<file path="src/rtl/pipe_hazard_ctrl.sv">
// Pipeline hazard controller sitting beside the decode stage.
// Sequences PC, IF/ID and ID/EX registers: freezes on bus hold, flushes the
// wrong path after a taken jump, and inserts bubbles on load-use hazards.
// A jump that arrives while the bus is holding is remembered and replayed
// in the first cycle after the hold drops.
module pipe_hazard_ctrl #(
  parameter int FLUSH_CYCLES    = 2,
  parameter int LU_STALL_CYCLES = 1
) (
  input  logic        clk,
  input  logic        rst_n,
  input  logic [4:0]  id2ctrl_rs1_addr_i,
  input  logic [4:0]  id2ctrl_rs2_addr_i,
  input  logic        id2ctrl_rs1_used_i,
  input  logic        id2ctrl_rs2_used_i,
  input  logic [4:0]  ex2ctrl_rd_addr_i,
  input  logic        ex2ctrl_is_load_i,
  input  logic        ex2ctrl_jump_i,
  input  logic [31:0] ex2ctrl_jump_addr_i,
  input  logic        bus2ctrl_hold_i,
  output logic        ctrl2pc_hold_o,
  output logic        ctrl2ifid_hold_o,
  output logic        ctrl2idex_hold_o,
  output logic        ctrl2ifid_flush_o,
  output logic        ctrl2idex_flush_o,
  output logic        ctrl2pc_jump_o,
  output logic [31:0] ctrl2pc_jump_addr_o,
  output logic [1:0]  ctrl_state_o
);

  typedef enum logic [1:0] {
    ST_RUN   = 2'd0,
    ST_STALL = 2'd1,
    ST_FLUSH = 2'd2,
    ST_HOLD  = 2'd3
  } state_e;

  localparam int MAX_C = (FLUSH_CYCLES > LU_STALL_CYCLES) ? FLUSH_CYCLES : LU_STALL_CYCLES;
  localparam int CW    = (MAX_C > 1) ? $clog2(MAX_C + 1) : 1;
  localparam logic [CW-1:0] FLUSH_INIT = CW'(FLUSH_CYCLES - 1);
  localparam logic [CW-1:0] LU_INIT    = CW'(LU_STALL_CYCLES - 1);
  localparam logic [CW-1:0] CNT_ONE    = CW'(1);

  state_e        state_q, state_d;
  logic [CW-1:0] cnt_q, cnt_d;
  logic          pend_q, pend_d;
  logic [31:0]   pend_addr_q, pend_addr_d;

  logic          lu_hit;
  logic          run_mode;
  logic          eff_jump;
  logic [31:0]   eff_addr;
  logic          pc_hold, ifid_hold, idex_hold;
  logic          ifid_flush, idex_flush;
  logic          jump;
  logic [31:0]   jump_addr;

  // Load-use hazard: EX is loading a register the decoded instruction reads.
  always_comb begin
    lu_hit = ex2ctrl_is_load_i && (ex2ctrl_rd_addr_i != 5'd0) &&
             ((id2ctrl_rs1_used_i && (id2ctrl_rs1_addr_i == ex2ctrl_rd_addr_i)) ||
              (id2ctrl_rs2_used_i && (id2ctrl_rs2_addr_i == ex2ctrl_rd_addr_i)));
  end

  // Next-state and control outputs; RUN priority logic is shared by states that preempt into it.
  always_comb begin
    state_d     = state_q;
    cnt_d       = cnt_q;
    pend_d      = pend_q;
    pend_addr_d = pend_addr_q;
    pc_hold     = 1'b0;
    ifid_hold   = 1'b0;
    idex_hold   = 1'b0;
    ifid_flush  = 1'b0;
    idex_flush  = 1'b0;
    jump        = 1'b0;
    jump_addr   = 32'd0;
    run_mode    = 1'b0;
    eff_jump    = ex2ctrl_jump_i;
    eff_addr    = ex2ctrl_jump_addr_i;

    case (state_q)
      ST_RUN: begin
        run_mode = 1'b1;
      end
      ST_STALL: begin
        if (bus2ctrl_hold_i || ex2ctrl_jump_i) begin
          run_mode = 1'b1;
        end else begin
          pc_hold    = 1'b1;
          ifid_hold  = 1'b1;
          idex_flush = 1'b1;
          cnt_d      = cnt_q - CNT_ONE;
          if (cnt_q == CNT_ONE) state_d = ST_RUN;
        end
      end
      ST_FLUSH: begin
        if (bus2ctrl_hold_i) begin
          pc_hold   = 1'b1;
          ifid_hold = 1'b1;
          idex_hold = 1'b1;
          cnt_d     = '0;
          state_d   = ST_HOLD;
        end else begin
          ifid_flush = 1'b1;
          idex_flush = 1'b1;
          cnt_d      = cnt_q - CNT_ONE;
          if (cnt_q == CNT_ONE) state_d = ST_RUN;
        end
      end
      ST_HOLD: begin
        if (bus2ctrl_hold_i) begin
          pc_hold   = 1'b1;
          ifid_hold = 1'b1;
          idex_hold = 1'b1;
          if (ex2ctrl_jump_i && !pend_q) begin
            pend_d      = 1'b1;
            pend_addr_d = ex2ctrl_jump_addr_i;
          end
        end else begin
          run_mode = 1'b1;
          eff_jump = pend_q || ex2ctrl_jump_i;
          eff_addr = pend_q ? pend_addr_q : ex2ctrl_jump_addr_i;
          pend_d   = 1'b0;
        end
      end
      default: begin
        state_d = ST_RUN;
      end
    endcase

    if (run_mode) begin
      if (bus2ctrl_hold_i) begin
        pc_hold   = 1'b1;
        ifid_hold = 1'b1;
        idex_hold = 1'b1;
        cnt_d     = '0;
        state_d   = ST_HOLD;
        if (ex2ctrl_jump_i) begin
          pend_d      = 1'b1;
          pend_addr_d = ex2ctrl_jump_addr_i;
        end
      end else if (eff_jump) begin
        jump       = 1'b1;
        jump_addr  = eff_addr;
        ifid_flush = 1'b1;
        idex_flush = 1'b1;
        cnt_d      = FLUSH_INIT;
        state_d    = (FLUSH_CYCLES > 1) ? ST_FLUSH : ST_RUN;
      end else if (lu_hit) begin
        pc_hold    = 1'b1;
        ifid_hold  = 1'b1;
        idex_flush = 1'b1;
        cnt_d      = LU_INIT;
        state_d    = (LU_STALL_CYCLES > 1) ? ST_STALL : ST_RUN;
      end else begin
        cnt_d   = '0;
        state_d = ST_RUN;
      end
    end
  end

  // State, counter and pending-jump registers.
  always_ff @(posedge clk or negedge rst_n) begin
    if (!rst_n) begin
      state_q     <= ST_RUN;
      cnt_q       <= '0;
      pend_q      <= 1'b0;
      pend_addr_q <= 32'd0;
    end else begin
      state_q     <= state_d;
      cnt_q       <= cnt_d;
      pend_q      <= pend_d;
      pend_addr_q <= pend_addr_d;
    end
  end

  // Outputs are forced low while reset is asserted, whatever the inputs do.
  always_comb begin
    ctrl2pc_hold_o      = rst_n & pc_hold;
    ctrl2ifid_hold_o    = rst_n & ifid_hold;
    ctrl2idex_hold_o    = rst_n & idex_hold;
    ctrl2ifid_flush_o   = rst_n & ifid_flush;
    ctrl2idex_flush_o   = rst_n & idex_flush;
    ctrl2pc_jump_o      = rst_n & jump;
    ctrl2pc_jump_addr_o = rst_n ? jump_addr : 32'd0;
    ctrl_state_o        = state_q;
  end

endmodule
</file>
<file path="config.mk">
export PLATFORM = ihp-sg13g2
export DESIGN_NAME = pipe_hazard_ctrl
export DESIGN_NICKNAME = d
export VERILOG_FILES = /design/src/rtl/pipe_hazard_ctrl.sv
export SDC_FILE = /design/constraint.sdc
export NUM_CORES = 1
export LEC_CHECK = 0
export BUFFER_PORTS_ARGS = -buffer_cell sg13g2_buf_2
export CAP_MARGIN = 30
export CORE_MARGIN = 22
export CORE_UTILIZATION = 45
export CTS_CLUSTER_DIAMETER = 120
export DETAILED_ROUTE_END_ITERATION = 10
export HOLD_SLACK_MARGIN = 0.03
export PLACE_DENSITY = 0.73
export SYNTH_ARGS = -nofsm -noshare
export SYNTH_HDL_FRONTEND = slang
export SYNTH_SLANG_ARGS = --single-unit
</file>
<file path="constraint.sdc">
create_clock -name clk -period 1.3 [get_ports clk]
set_input_delay 0.26 -clock clk [delete_from_list [all_inputs] [get_ports clk]]
set_output_delay 0.26 -clock clk [all_outputs]
set_load 0.05 [all_outputs]
</file>
# After elaboration in Yosys (flattened, before gate mapping)
# Index checks and enable logic that the tools add are counted.
[op_classes]
addsub = 1
n_mul = 0
div_mod_pow = 0
order_cmp = 0
eq_ne = 7
shift = 0
n_mux = 58
bitwise = 5
n_reduce_logical = 14
[op_table]
columns = ["operator", "count"]
rows = [
  ["$mux 32", 12],
  ["$mux 1", 32],
  ["$mux 2", 9],
  ["$eq 5x5->1", 2],
  ["$pmux 2 s2", 2],
  ["$and 1x1->1", 5],
  ["$logic_and 1x1->1", 5],
  ["$reduce_bool 5->1", 1],
  ["$eq 2x1->1 const B", 2],
  ["$eq 2x2->1 const B", 2],
  ["$pmux 1 s2", 2],
  ["$logic_or 1x1->1", 3],
  ["$ne 3x3->1 const B", 1],
  ["$pmux 1 s3", 1],
  ["$reduce_bool 3->1", 1],
  ["$logic_not 2->1", 1],
  ["$reduce_and 2->1", 1],
  ["$reduce_or 2->1", 1],
  ["$sub 2x1->2 const B", 1],
  ["$logic_not 1->1", 1],
]
[totals]
ff_bits = 37
latch_bits = 0
ramBits = 0
rom_bits = 0
inputBits = 54
out_inout_bits = 40
wordCells = 89
mem_count = 0

# Longest topological paths before layout
# Gate-level depths: netlist of the first run.
[logic_depth]
ltp_word = 9
ltp_mapped = 7
ltp_nobuf = 5

# Worst setup path after synthesis of the first run
# No wires, ideal clock.
[synth_path]
path_kind = "reg2out"
start = "register state_q[0], in the netlist ctrl_state_o[0]"
end = "output port ctrl2pc_hold_o"
arrival_time_ps = 1557
t_required_ps = 1040
slack_ps = -517
path_stages_with_launch = 8
n_path_buf = 2
cell_sequence = "dfrbpq_1 buf_16 nand2_1 nor4_1 nor3_1 or3_1 a21oi_1 buf_1"
[synth_via]
elab_chain_len = 8
word_cells_on_any_way = 13
classes_between = "eq/ne: 3; mux: 7; bitwise: 1; reduce/logical: 2"
[synth_rtl]
columns = ["element", "line", "text"]
rows = [
  ["start: declaration", "44", "state_e state_q, state_d;"],
  ["start signal: assignment", "171", "state_q <= state_d;"],
  ["$eq 2x2->1", "--", ""],
  ["$reduce_or 2->1 (no source line)", "--", ""],
  ["$pmux 1 s2", "--", ""],
  ["$mux 1 (3 in a row)", "--", ""],
  ["$mux 1 (*)", "--", ""],
  ["$and 1x1->1 (*)", "--", ""],
  ["end: declaration", "21", "output logic ctrl2pc_hold_o,"],
]
# Mark *: on every way between the ends. The rest lies on a longest branch, timed or not.

# Final worst setup path of the first run
[layout_path]
start = "register state_q[1], in the netlist ctrl_state_o[1]"
end = "output port ctrl2pc_jump_addr_o[0]"
[layout_via]
elab_chain_len = 6
word_cells_on_any_way = 10
classes_between = "eq/ne: 2; mux: 7; reduce/logical: 1"
[layout_rtl]
columns = ["element", "line", "text"]
rows = [
  ["$eq 2x2->1", "82", "case (state_q)"],
  ["$mux 32 / $mux 1 (equally long branches)", "82", ""],
  ["$mux 32", "143", "end else if (eff_jump) begin"],
  ["$mux 32", "133", "if (bus2ctrl_hold_i) begin"],
  ["$mux 32 (*)", "132", "if (run_mode) begin"],
  ["$mux 32 (*)", "186", "ctrl2pc_jump_addr_o = rst_n ? jump_addr : 32'd0;"],
  ["end: declaration", "27", "output logic [31:0] ctrl2pc_jump_addr_o,"],
]
# Marks and branches as above.

==> results_dict.tcl, run 1 <==
set metrics [dict create \
    crit_type "flop to primary output" \
    design.core.area_um2 9120 \
    clock_sinks 37 \
    nWellTaps 0 \
    slew_headroom 0.909 \
    worst_path_largest_cell_delay_ns 0.24 \
    drv_slew 0 \
    syn_nets 306 \
    first_iter_violations 120 \
    power_frac_clock 0.154 \
    cts_made_buffers 9 \
    initial_core_util 0.464 \
    arrival_ns 1.13 \
    ys_seq_area_frac 0.428 \
    drc 0 \
    period_needed_ns 1.39 \
    cts_buffer_depth 2 \
    rsz0062_at_grt "true" \
    path_clk_slew_ns 0.04 \
    n_antenna_cell 0 \
    synthCells 252 \
    first_pass_iters 4 \
    cts_tree "done" \
    grt_pass1_wl_mm 15.2 \
    utilization 0.716 \
    synth_warnings 1 \
    rows 25 \
    synth_ff_type "dfrbpq_1" \
    die_w_um 141 \
    synth_cell_type_count 31 \
    peakVddDrop_v 0.00843 \
    clk_latency_ns 0.22 \
    ys_ff_latch 37 \
    fin_crit_sh 1.07 \
    avgSynthCellArea_um2 16.8 \
    die_h_um 141 \
    final-seq-area_um2 1820 \
    gr-total-overflow 0 \
    netlist_area_um2 4230 \
    max_freq_mhz 719 \
    setup_ws_ns -0.0912 \
    gp_congestion 0.549 \
    grt_usage 0.0696 \
    multi_input_area_um2 2220 \
    areaGrowthSynthToFinish_pct 54.2 \
    hold_buffers 0 \
    hold_class "input pin to flop" \
    violations "negative setup slack" \
    finalSetupViolations 34 \
    grt_max_degree 9 \
    internal_power_w 0.00281 \
    metal2_length_mm 6.26 \
    die_area_um2 19900 \
    pwr-share-comb 0.265 \
    status "complete, but fails checks" \
    worstSetupStartpointType "flop" \
    h-tree-depth 3 \
    placed_area_um2 5310 \
    swShare 0.227 \
    final-hold-violation-count 0 \
    drv_fanout 0 \
    ios 94 \
    antenna_found_initial 0 \
    wl_per_cell_um 25.9 \
    fin_area_um2 6530 \
    crit_path_end_kind "primary output" \
    grt_pass1_vias 2213 \
    n_fill_cell 427 \
    wl_metal3_mm 3.93 \
    p_sw_w 0.000825 \
    path_max_fanout 8 \
    tightest_slew_ns 0.228 \
    drv_cap 0 \
    dp_hpwl_mm 7.93 \
    p_seq_frac 0.582 \
    p_per_area_nw_per_um2 557 \
    cpMaxStageDelayCell "dfrbpq_2" \
    postRouteAntennaNets 0 \
    layout-drive-gt1-share 0.479 \
    viasPerCell 5.35 \
    cellLeakagePower_nw 232 \
    required_ns 1.04 \
    num_vias 2124 \
    clock_skew_ns 0.00575 \
    final_nets 447 \
    wl_metal4_um 85 \
    port_buffers 93 \
    ctsRootBufferMaster "buf_4" \
    wl_mm 10.3 \
    crit_chain "a21oi_2 -> or3_1 -> buf_8 -> buf_1 -> a21oi_2 -> buf_8" \
]
-- stage by stage --
step,TNS (ns),hold slack [ns],instances,total power (W),worst slack [ns]
after CTS,-2.12,0.228,390,0.00361,-0.0724
after global routing,-4.64,0.219,397,0.00378,-0.160
after global placement,-0.189,0.308,367,0.00286,-0.0713
final,-2.21,0.234,397,0.00364,-0.0912
after floorplan,-0.118,0.298,252,0.00269,-0.106
after detailed placement,-0.291,0.311,367,0.00289,-0.109
-- area by class of cell --
class,count,share of cell area
clock buffer,12,0.0233
clock inverter,3,0.00250
inverter,4,0.00806
multi-input combinational,189,0.339
sequential,37,0.278
timing repair buffer,152,0.348
-- kinds of logic after synthesis --
| kind of cell | count (synthesis) | synth area share |
|---|---|---|
| and+or+nand+nor | 98 | 0.186 |
| AOI/OAI and AO/OA | 48 | 0.105 |
| DFF | 37 | 0.428 |
| muxes | 32 | 0.138 |
| buffers and inverters | 26 | 0.105 |
| xor gates and xnor gates | 11 | 0.0377 |
-- synthesized netlist by cell type, types with 5 or more instances --
cell | instances | area (um2)
nor2b_1 | 5 | 45.4
buf_16 | 5 | 227
buf_1 | 5 | 36.3
a21oi_1 | 38 | 345
nor2_1 | 6 | 43.5
mux2_1 | 30 | 544
o21ai_1 | 7 | 63.5
xor2_1 | 9 | 131
nand2_1 | 69 | 501
dfrbpq_1 | 37 | 1810
buf_2 | 9 | 81.6
-- metal layers --
layer / up-vias / share of wire / GRT usage
Metal1: 1164 / - / -
Metal4: 0 / 0.0083 / 0
Metal2: 942 / 0.61 / 0.194
Metal3: 18 / 0.38 / 0.0971
Metal5: - / 0 / 0
-- layout by cell type (no fill, tap or decap), types with 2 or more instances in the layout --
master	n
buf_2	59
nor2_1	6
or3_1	3
buf_1	29
nor4_2	2
nand2_1	64
buf_4	17
nand2b_1	2
buf_16	2
xor2_1	9
buf_8	57
and2_1	3
nand2_2	5
dfrbpq_1	34
inv_1	4
o21ai_1	7
mux2_2	2
nor2b_2	4
a21oi_2	34
a21oi_1	4
xnor2_1	2
mux2_1	30
inv_8	2
dfrbpq_2	3
-- power groups by stage --
stage	logic, W	registers, W	clock network, W
after floorplan	0.000592	0.00209	0
after CTS	0.000934	0.00211	0.000564
after global routing	0.00103	0.00214	0.000612
after detailed placement	0.000767	0.00212	0
final	0.000963	0.00212	0.000559
after global placement	0.000751	0.00211	0
-- timing repair --
action | in CTS | in global routing
hold endpoints to repair | 0 | 0
setup buffers | 8 | 7
gates resized for setup | 114 | 15
endpoints found under the setup margin | 37 | 37
pin swaps | 11 | 6
-- path summary, 6_finish.rpt --
kind,start,end,slack (ns),cells after the start
max,ctrl_state_o[1],ctrl2pc_jump_addr_o[0],-0.09,6
min,ex2ctrl_jump_addr_i[2],pend_addr_q[2],0.23,2
max reg2reg,ctrl_state_o[0],pend_addr_q[14],0.09,7
min reg2reg,pend_addr_q[22],pend_addr_q[22],0.32,1
max in group asynchronous,rst_n,pend_addr_q[22],0.37,4
min in group asynchronous,rst_n,pend_addr_q[17],0.42,2
-- registers in the layout, summed over array words and instances (netlist names) --
name and flops:
cnt_q 2, pend_addr_q 32, pend_q 1, ctrl_state_o 2
-- critical path, delay by kind of cell, from the launching register on --
kind | cells | cell delay [ns]
DFF | 1 | 0.24
buffers and inverters | 3 | 0.31
and+or+nand+nor | 1 | 0.21
AOI/OAI and AO/OA | 2 | 0.15
(Power assumes the default switching activity.)
==> run 2: changes to the inputs <==
--- a/config.mk
+++ b/config.mk
@@ -10,3 +10,3 @@
 export CORE_MARGIN = 22
-export CORE_UTILIZATION = 45
+export CORE_UTILIZATION = 40
 export CTS_CLUSTER_DIAMETER = 120
@@ -14,3 +14,3 @@
 export HOLD_SLACK_MARGIN = 0.03
-export PLACE_DENSITY = 0.73
+export PLACE_DENSITY = 0.66
 export SYNTH_ARGS = -nofsm -noshare
==> constraint.sdc (replaced) <==
create_clock -name clk -period 1.4 [get_ports clk]
set_input_delay 0.14 -clock clk [delete_from_list [all_inputs] [get_ports clk]]
set_output_delay 0.14 -clock clk [all_outputs]
set_load 0.05 [all_outputs]
==> results_dict.tcl, run 2 (synthesis gave the netlist of run 1 again) <==
set metrics [dict create \
    grt_max_degree 9 \
    drc 0 \
    slew_headroom 0.914 \
    path_clk_slew_ns 0.04 \
    cpMaxStageDelayCell "dfrbpq_2" \
    num_vias 1988 \
    postRouteAntennaNets 0 \
    cellLeakagePower_nw 358 \
    fin_cells 369 \
    final_cell_mix "buf_2, nand2_1, dfrbpq_1" \
    grt_usage 0.0589 \
    power_w 0.00312 \
    cts_made_buffers 9 \
    grt_pass1_vias 2131 \
    rows 27 \
    n_antenna_cell 0 \
    wl_mm 9.31 \
    peakVddDrop_v 0.0116 \
    port_buffers 93 \
    p_per_area_nw_per_um2 590 \
    wl_per_cell_um 25.2 \
    grt_pass1_wl_mm 13.9 \
    arrival_ns 1.19 \
    areaGrowthSynthToFinish_pct 24.9 \
    nWellTaps 0 \
    worst_path_most_repeated_cell "buf_4" \
    final-hold-violation-count 0 \
    design.core.area_um2 10500 \
    crit_chain "a21oi_1 -> or3_1 -> buf_4 -> buf_4 -> a21oi_1 -> buf_4" \
    path_max_fanout 8 \
    max_freq_mhz 754 \
    rsz0062_at_grt "true" \
    clock_sinks 37 \
    viasPerCell 5.39 \
    fin_crit_sh 0.947 \
    status "complete, no violations" \
    drv_cap 0 \
    post-place-cells 356 \
    drv_fanout 0 \
    antenna_found_initial 0 \
    hold_class "input pin to flop" \
    n_fill_cell 626 \
    worstSetupStartpointType "flop" \
    ctsRootBufferMaster "buf_4" \
    clock_skew_ns 0.00327 \
    die_w_um 147 \
    finalSetupViolations 0 \
    h-tree-depth 3 \
    largest-register "pend_addr_q" \
    crit_type "flop to primary output" \
    tightest_slew_ns 0.215 \
    largest_reg_flops 32 \
    ios 94 \
    first_iter_violations 72 \
    layout_commonest_cell "buf_2" \
    period_needed_ns 1.33 \
    dp_hpwl_mm 7.63 \
    gp_congestion 0.537 \
    gr-total-overflow 0 \
    initial_core_util 0.404 \
    final_nets 422 \
    hold_ws_ns 0.100 \
    first_pass_iters 4 \
    die_area_um2 21600 \
    required_ns 1.26 \
    layout-drive-gt1-share 0.347 \
    drv_slew 0 \
    clk_latency_ns 0.23 \
    cts_buffer_depth 2 \
    die_h_um 147 \
    worst_path_largest_cell_delay_ns 0.22 \
    cts_tree "done" \
    crit_path_end_kind "primary output" \
]
-- run 2: cell count changes in the layout (fill, tap and decap cells not counted), moves of 4 or more --
cell,before,now
a21oi_1,4,33
a21oi_2,34,5
buf_1,29,22
buf_2,59,87
buf_8,57,8
nand2_1,64,69
nand2_2,5,0
nor2b_1,1,5
nor2b_2,4,0
-- run 2: critical path, delay by kind of cell (launching register included) --
family	cells	cell delay [ns]
buffers and inverters	3	0.38
flip-flops	1	0.22
AND/OR/NAND/NOR	1	0.20
AO/OA/AOI/OAI	2	0.17
-- run 2: stage by stage --
step | setup WS, ns | setup TNS, ns | utilization | cell area (um2)
floorplan | 0.00686 | 0 | - | 4240
global placement | 0.213 | 0 | 0.476 | 4990
detailed placement | 0.156 | 0 | 0.476 | 4990
CTS | 0.00225 | 0 | 0.491 | 5150
global route | -0.0210 | -0.0530 | 0.505 | 5290
finish | 0.0735 | 0 | 0.505 | 5290
-- run 2: what timing repair did --
item | CTS | global route
pin swaps | 0 | 2
gates resized for setup | 4 | 25
endpoints found under the setup margin | 12 | 23
hold buffers | 0 | 0
setup buffers | 0 | 1
-- run 2: cell type report --
cell class	instances	area, um2	area share
multi-input cells	189	2000	0.379
flip-flops and latches	37	1820	0.344
repair buffers	127	1280	0.242
clock buffers	9	131	0.0247
inverters	4	39.9	0.00754
clock inverters	3	16.3	0.00309
-- run 2: where the power goes --
| part | internal, W | total (W) | switching (W) |
|---|---|---|---|
| combinational | 0.000354 | 0.000682 | 0.000327 |
| sequential | 0.00184 | 0.00195 | 0.000110 |
| clock | 0.000242 | 0.000485 | 0.000243 |
| total | 0.00244 | 0.00312 | 0.000680 |
-- run 2: layer usage --
layer / wire length, um / up-vias / global-route usage
Metal5: 0 / - / 0
Metal3: 3840 / 9 / 0.0871
Metal4: 44 / 0 / 0
Metal1: - / 1104 / -
Metal2: 5430 / 875 / 0.157
-- run 2: final timing paths --
kind / slack, ns / to / cells past startpoint / startpoint
worst max register to register: 0.13 / pend_addr_q[8] / 7 / ctrl_state_o[0]
worst max-delay path: 0.07 / ctrl2pc_jump_addr_o[11] / 6 / ctrl_state_o[1]
worst min-delay path: 0.10 / ctrl_state_o[1] / 3 / bus2ctrl_hold_i
min in group asynchronous: 0.13 / pend_q / 1 / rst_n
max in group asynchronous: 0.73 / pend_addr_q[4] / 3 / rst_n
worst min register to register: 0.32 / pend_addr_q[22] / 1 / pend_addr_q[22]
==> run 3: changes to the inputs <==
CTS_BUF_LIST = sg13g2_buf_8   (was unset)
==> results_dict.tcl, run 3 (synthesis gave the netlist of run 1 again) <==
set metrics [dict create \
    port_buffers 93 \
    cts_tree "done" \
    cts_made_buffers 9 \
    path_max_fanout 8 \
    dp_slack_ns 0.156 \
    first_iter_violations 71 \
    ios 94 \
    num_vias 1980 \
    tightest_slew_ns 0.221 \
    drc 0 \
    fin_area_um2 5240 \
    drv_slew 0 \
    grt_pass1_vias 2135 \
    power_frac_clock 0.226 \
    peakVddDrop_v 0.0230 \
    grt_pass1_wl_mm 14.0 \
    slew_headroom 0.912 \
    p_seq_frac 0.579 \
    die_w_um 147 \
    worst-path-buf-inv 3 \
    viasPerCell 5.37 \
    period_needed_ns 1.29 \
    drv_fanout 0 \
    wl_mm 9.19 \
    wl_metal3_mm 3.84 \
    grt_max_degree 9 \
    design.core.area_um2 10500 \
    final-hold-violation-count 0 \
    ctsRootBufferMaster "buf_8" \
    p_per_area_nw_per_um2 646 \
    arrival_ns 1.15 \
    layout_commonest_cell "buf_2" \
    layout-drive-gt1-share 0.325 \
    die_h_um 147 \
    final_cell_mix "buf_2, nand2_1, a21oi_1" \
    largest-register "pend_addr_q" \
    rsz0062_at_grt "false" \
    required_ns 1.26 \
    clock_sinks 37 \
    grt_usage 0.0598 \
    hold_class "input pin to flop" \
    largest_reg_flops 32 \
    clock_skew_ns 0.00227 \
    internal_power_w 0.00266 \
    path_clk_slew_ns 0.03 \
    first_pass_iters 4 \
    n_fill_cell 627 \
    crit_path_end_kind "primary output" \
    die_area_um2 21600 \
    cpMaxStageDelayCell "dfrbpq_1" \
    setup_tns_ns 0 \
    wl_per_cell_um 24.9 \
    metal2_length_mm 5.29 \
    swShare 0.212 \
    max_freq_mhz 773 \
    h-tree-depth 3 \
    status "complete, no violations" \
    cellLeakagePower_nw 361 \
    cts_buffer_depth 2 \
    clk_latency_ns 0.17 \
    gp_congestion 0.537 \
    initial_core_util 0.404 \
    critPathTopFamily "buffers and inverters" \
    finalSetupViolations 0 \
    drv_cap 0 \
    dp_hpwl_mm 7.63 \
    worstSetupStartpointType "flop" \
    areaGrowthSynthToFinish_pct 23.7 \
    final_nets 422 \
    worst_path_largest_cell_delay_ns 0.23 \
    crit_type "flop to primary output" \
    setup_ws_ns 0.106 \
    nWellTaps 0 \
    postRouteAntennaNets 0 \
    wl_metal4_um 64 \
    gr-total-overflow 0 \
    rows 27 \
    antenna_found_initial 0 \
    crit_chain "and3_2 -> buf_4 -> buf_1 -> nand2_1 -> a21oi_1 -> buf_2" \
    placed_area_um2 4990 \
    n_antenna_cell 0 \
    fin_crit_sh 0.924 \
    pwr-share-comb 0.195 \
    p_sw_w 0.000719 \
]
run 3: power by group through the flow:
stage | clock network, W | registers (W) | logic [W]
floorplan | 0 | 0.00194 | 0.000512
global placement | 0 | 0.00196 | 0.000645
detailed placement | 0 | 0.00197 | 0.000656
CTS | 0.000780 | 0.00196 | 0.000663
global route | 0.000820 | 0.00199 | 0.000726
finish | 0.000765 | 0.00196 | 0.000661
run 3: final cells by class:
cell class / instances / area, um2 / share of cell area
inverter: 4 / 39.9 / 0.00762
timing repair buffer: 127 / 1170 / 0.224
sequential: 37 / 1820 / 0.347
multi-input combinational: 189 / 1980 / 0.378
clock inverter: 3 / 16.3 / 0.00312
clock buffer: 9 / 212 / 0.0405
run 3: tightest hold or removal path, stage by stage:
cell and delay (ns):
buf_2 0.07, inv_4 0.04, o21ai_1 0.04
run 3: path summary, 6_finish.rpt:
path | start | to | slack [ns] | depth (start not counted)
worst min-delay path | bus2ctrl_hold_i | ctrl_state_o[1] | 0.16 | 3
max in group asynchronous | rst_n | pend_addr_q[4] | 0.68 | 3
min in group asynchronous | rst_n | ctrl_state_o[0] | 0.19 | 1
worst max register to register | ctrl_state_o[0] | pend_addr_q[31] | 0.14 | 6
worst min register to register | pend_addr_q[22] | pend_addr_q[22] | 0.31 | 1
worst max-delay path | pend_q | ctrl2pc_jump_addr_o[9] | 0.11 | 6
run 3: through the flow:
stage	cells	utilization	total power (W)	hold WS, ns
floorplan	252	-	0.00245	0.237
global placement	356	0.476	0.00261	0.309
detailed placement	356	0.476	0.00263	0.310
CTS	368	0.498	0.00340	0.150
global route	369	0.500	0.00353	0.151
finish	369	0.500	0.00338	0.157
run 3: routing by layer:
layer / part of all wire / GRT usage / up-vias
Metal5: 0 / 0 / -
Metal2: 0.58 / 0.161 / 863
Metal1: - / - / 1104
Metal4: 0.0070 / 0 / 0
Metal3: 0.42 / 0.0872 / 13
run 3: what timing repair did:
action / in CTS / in global routing
setup buffers: 0 / 1
hold buffers: 0 / 0
endpoints found under the setup margin: 0 / 14
gates resized for setup: 0 / 4
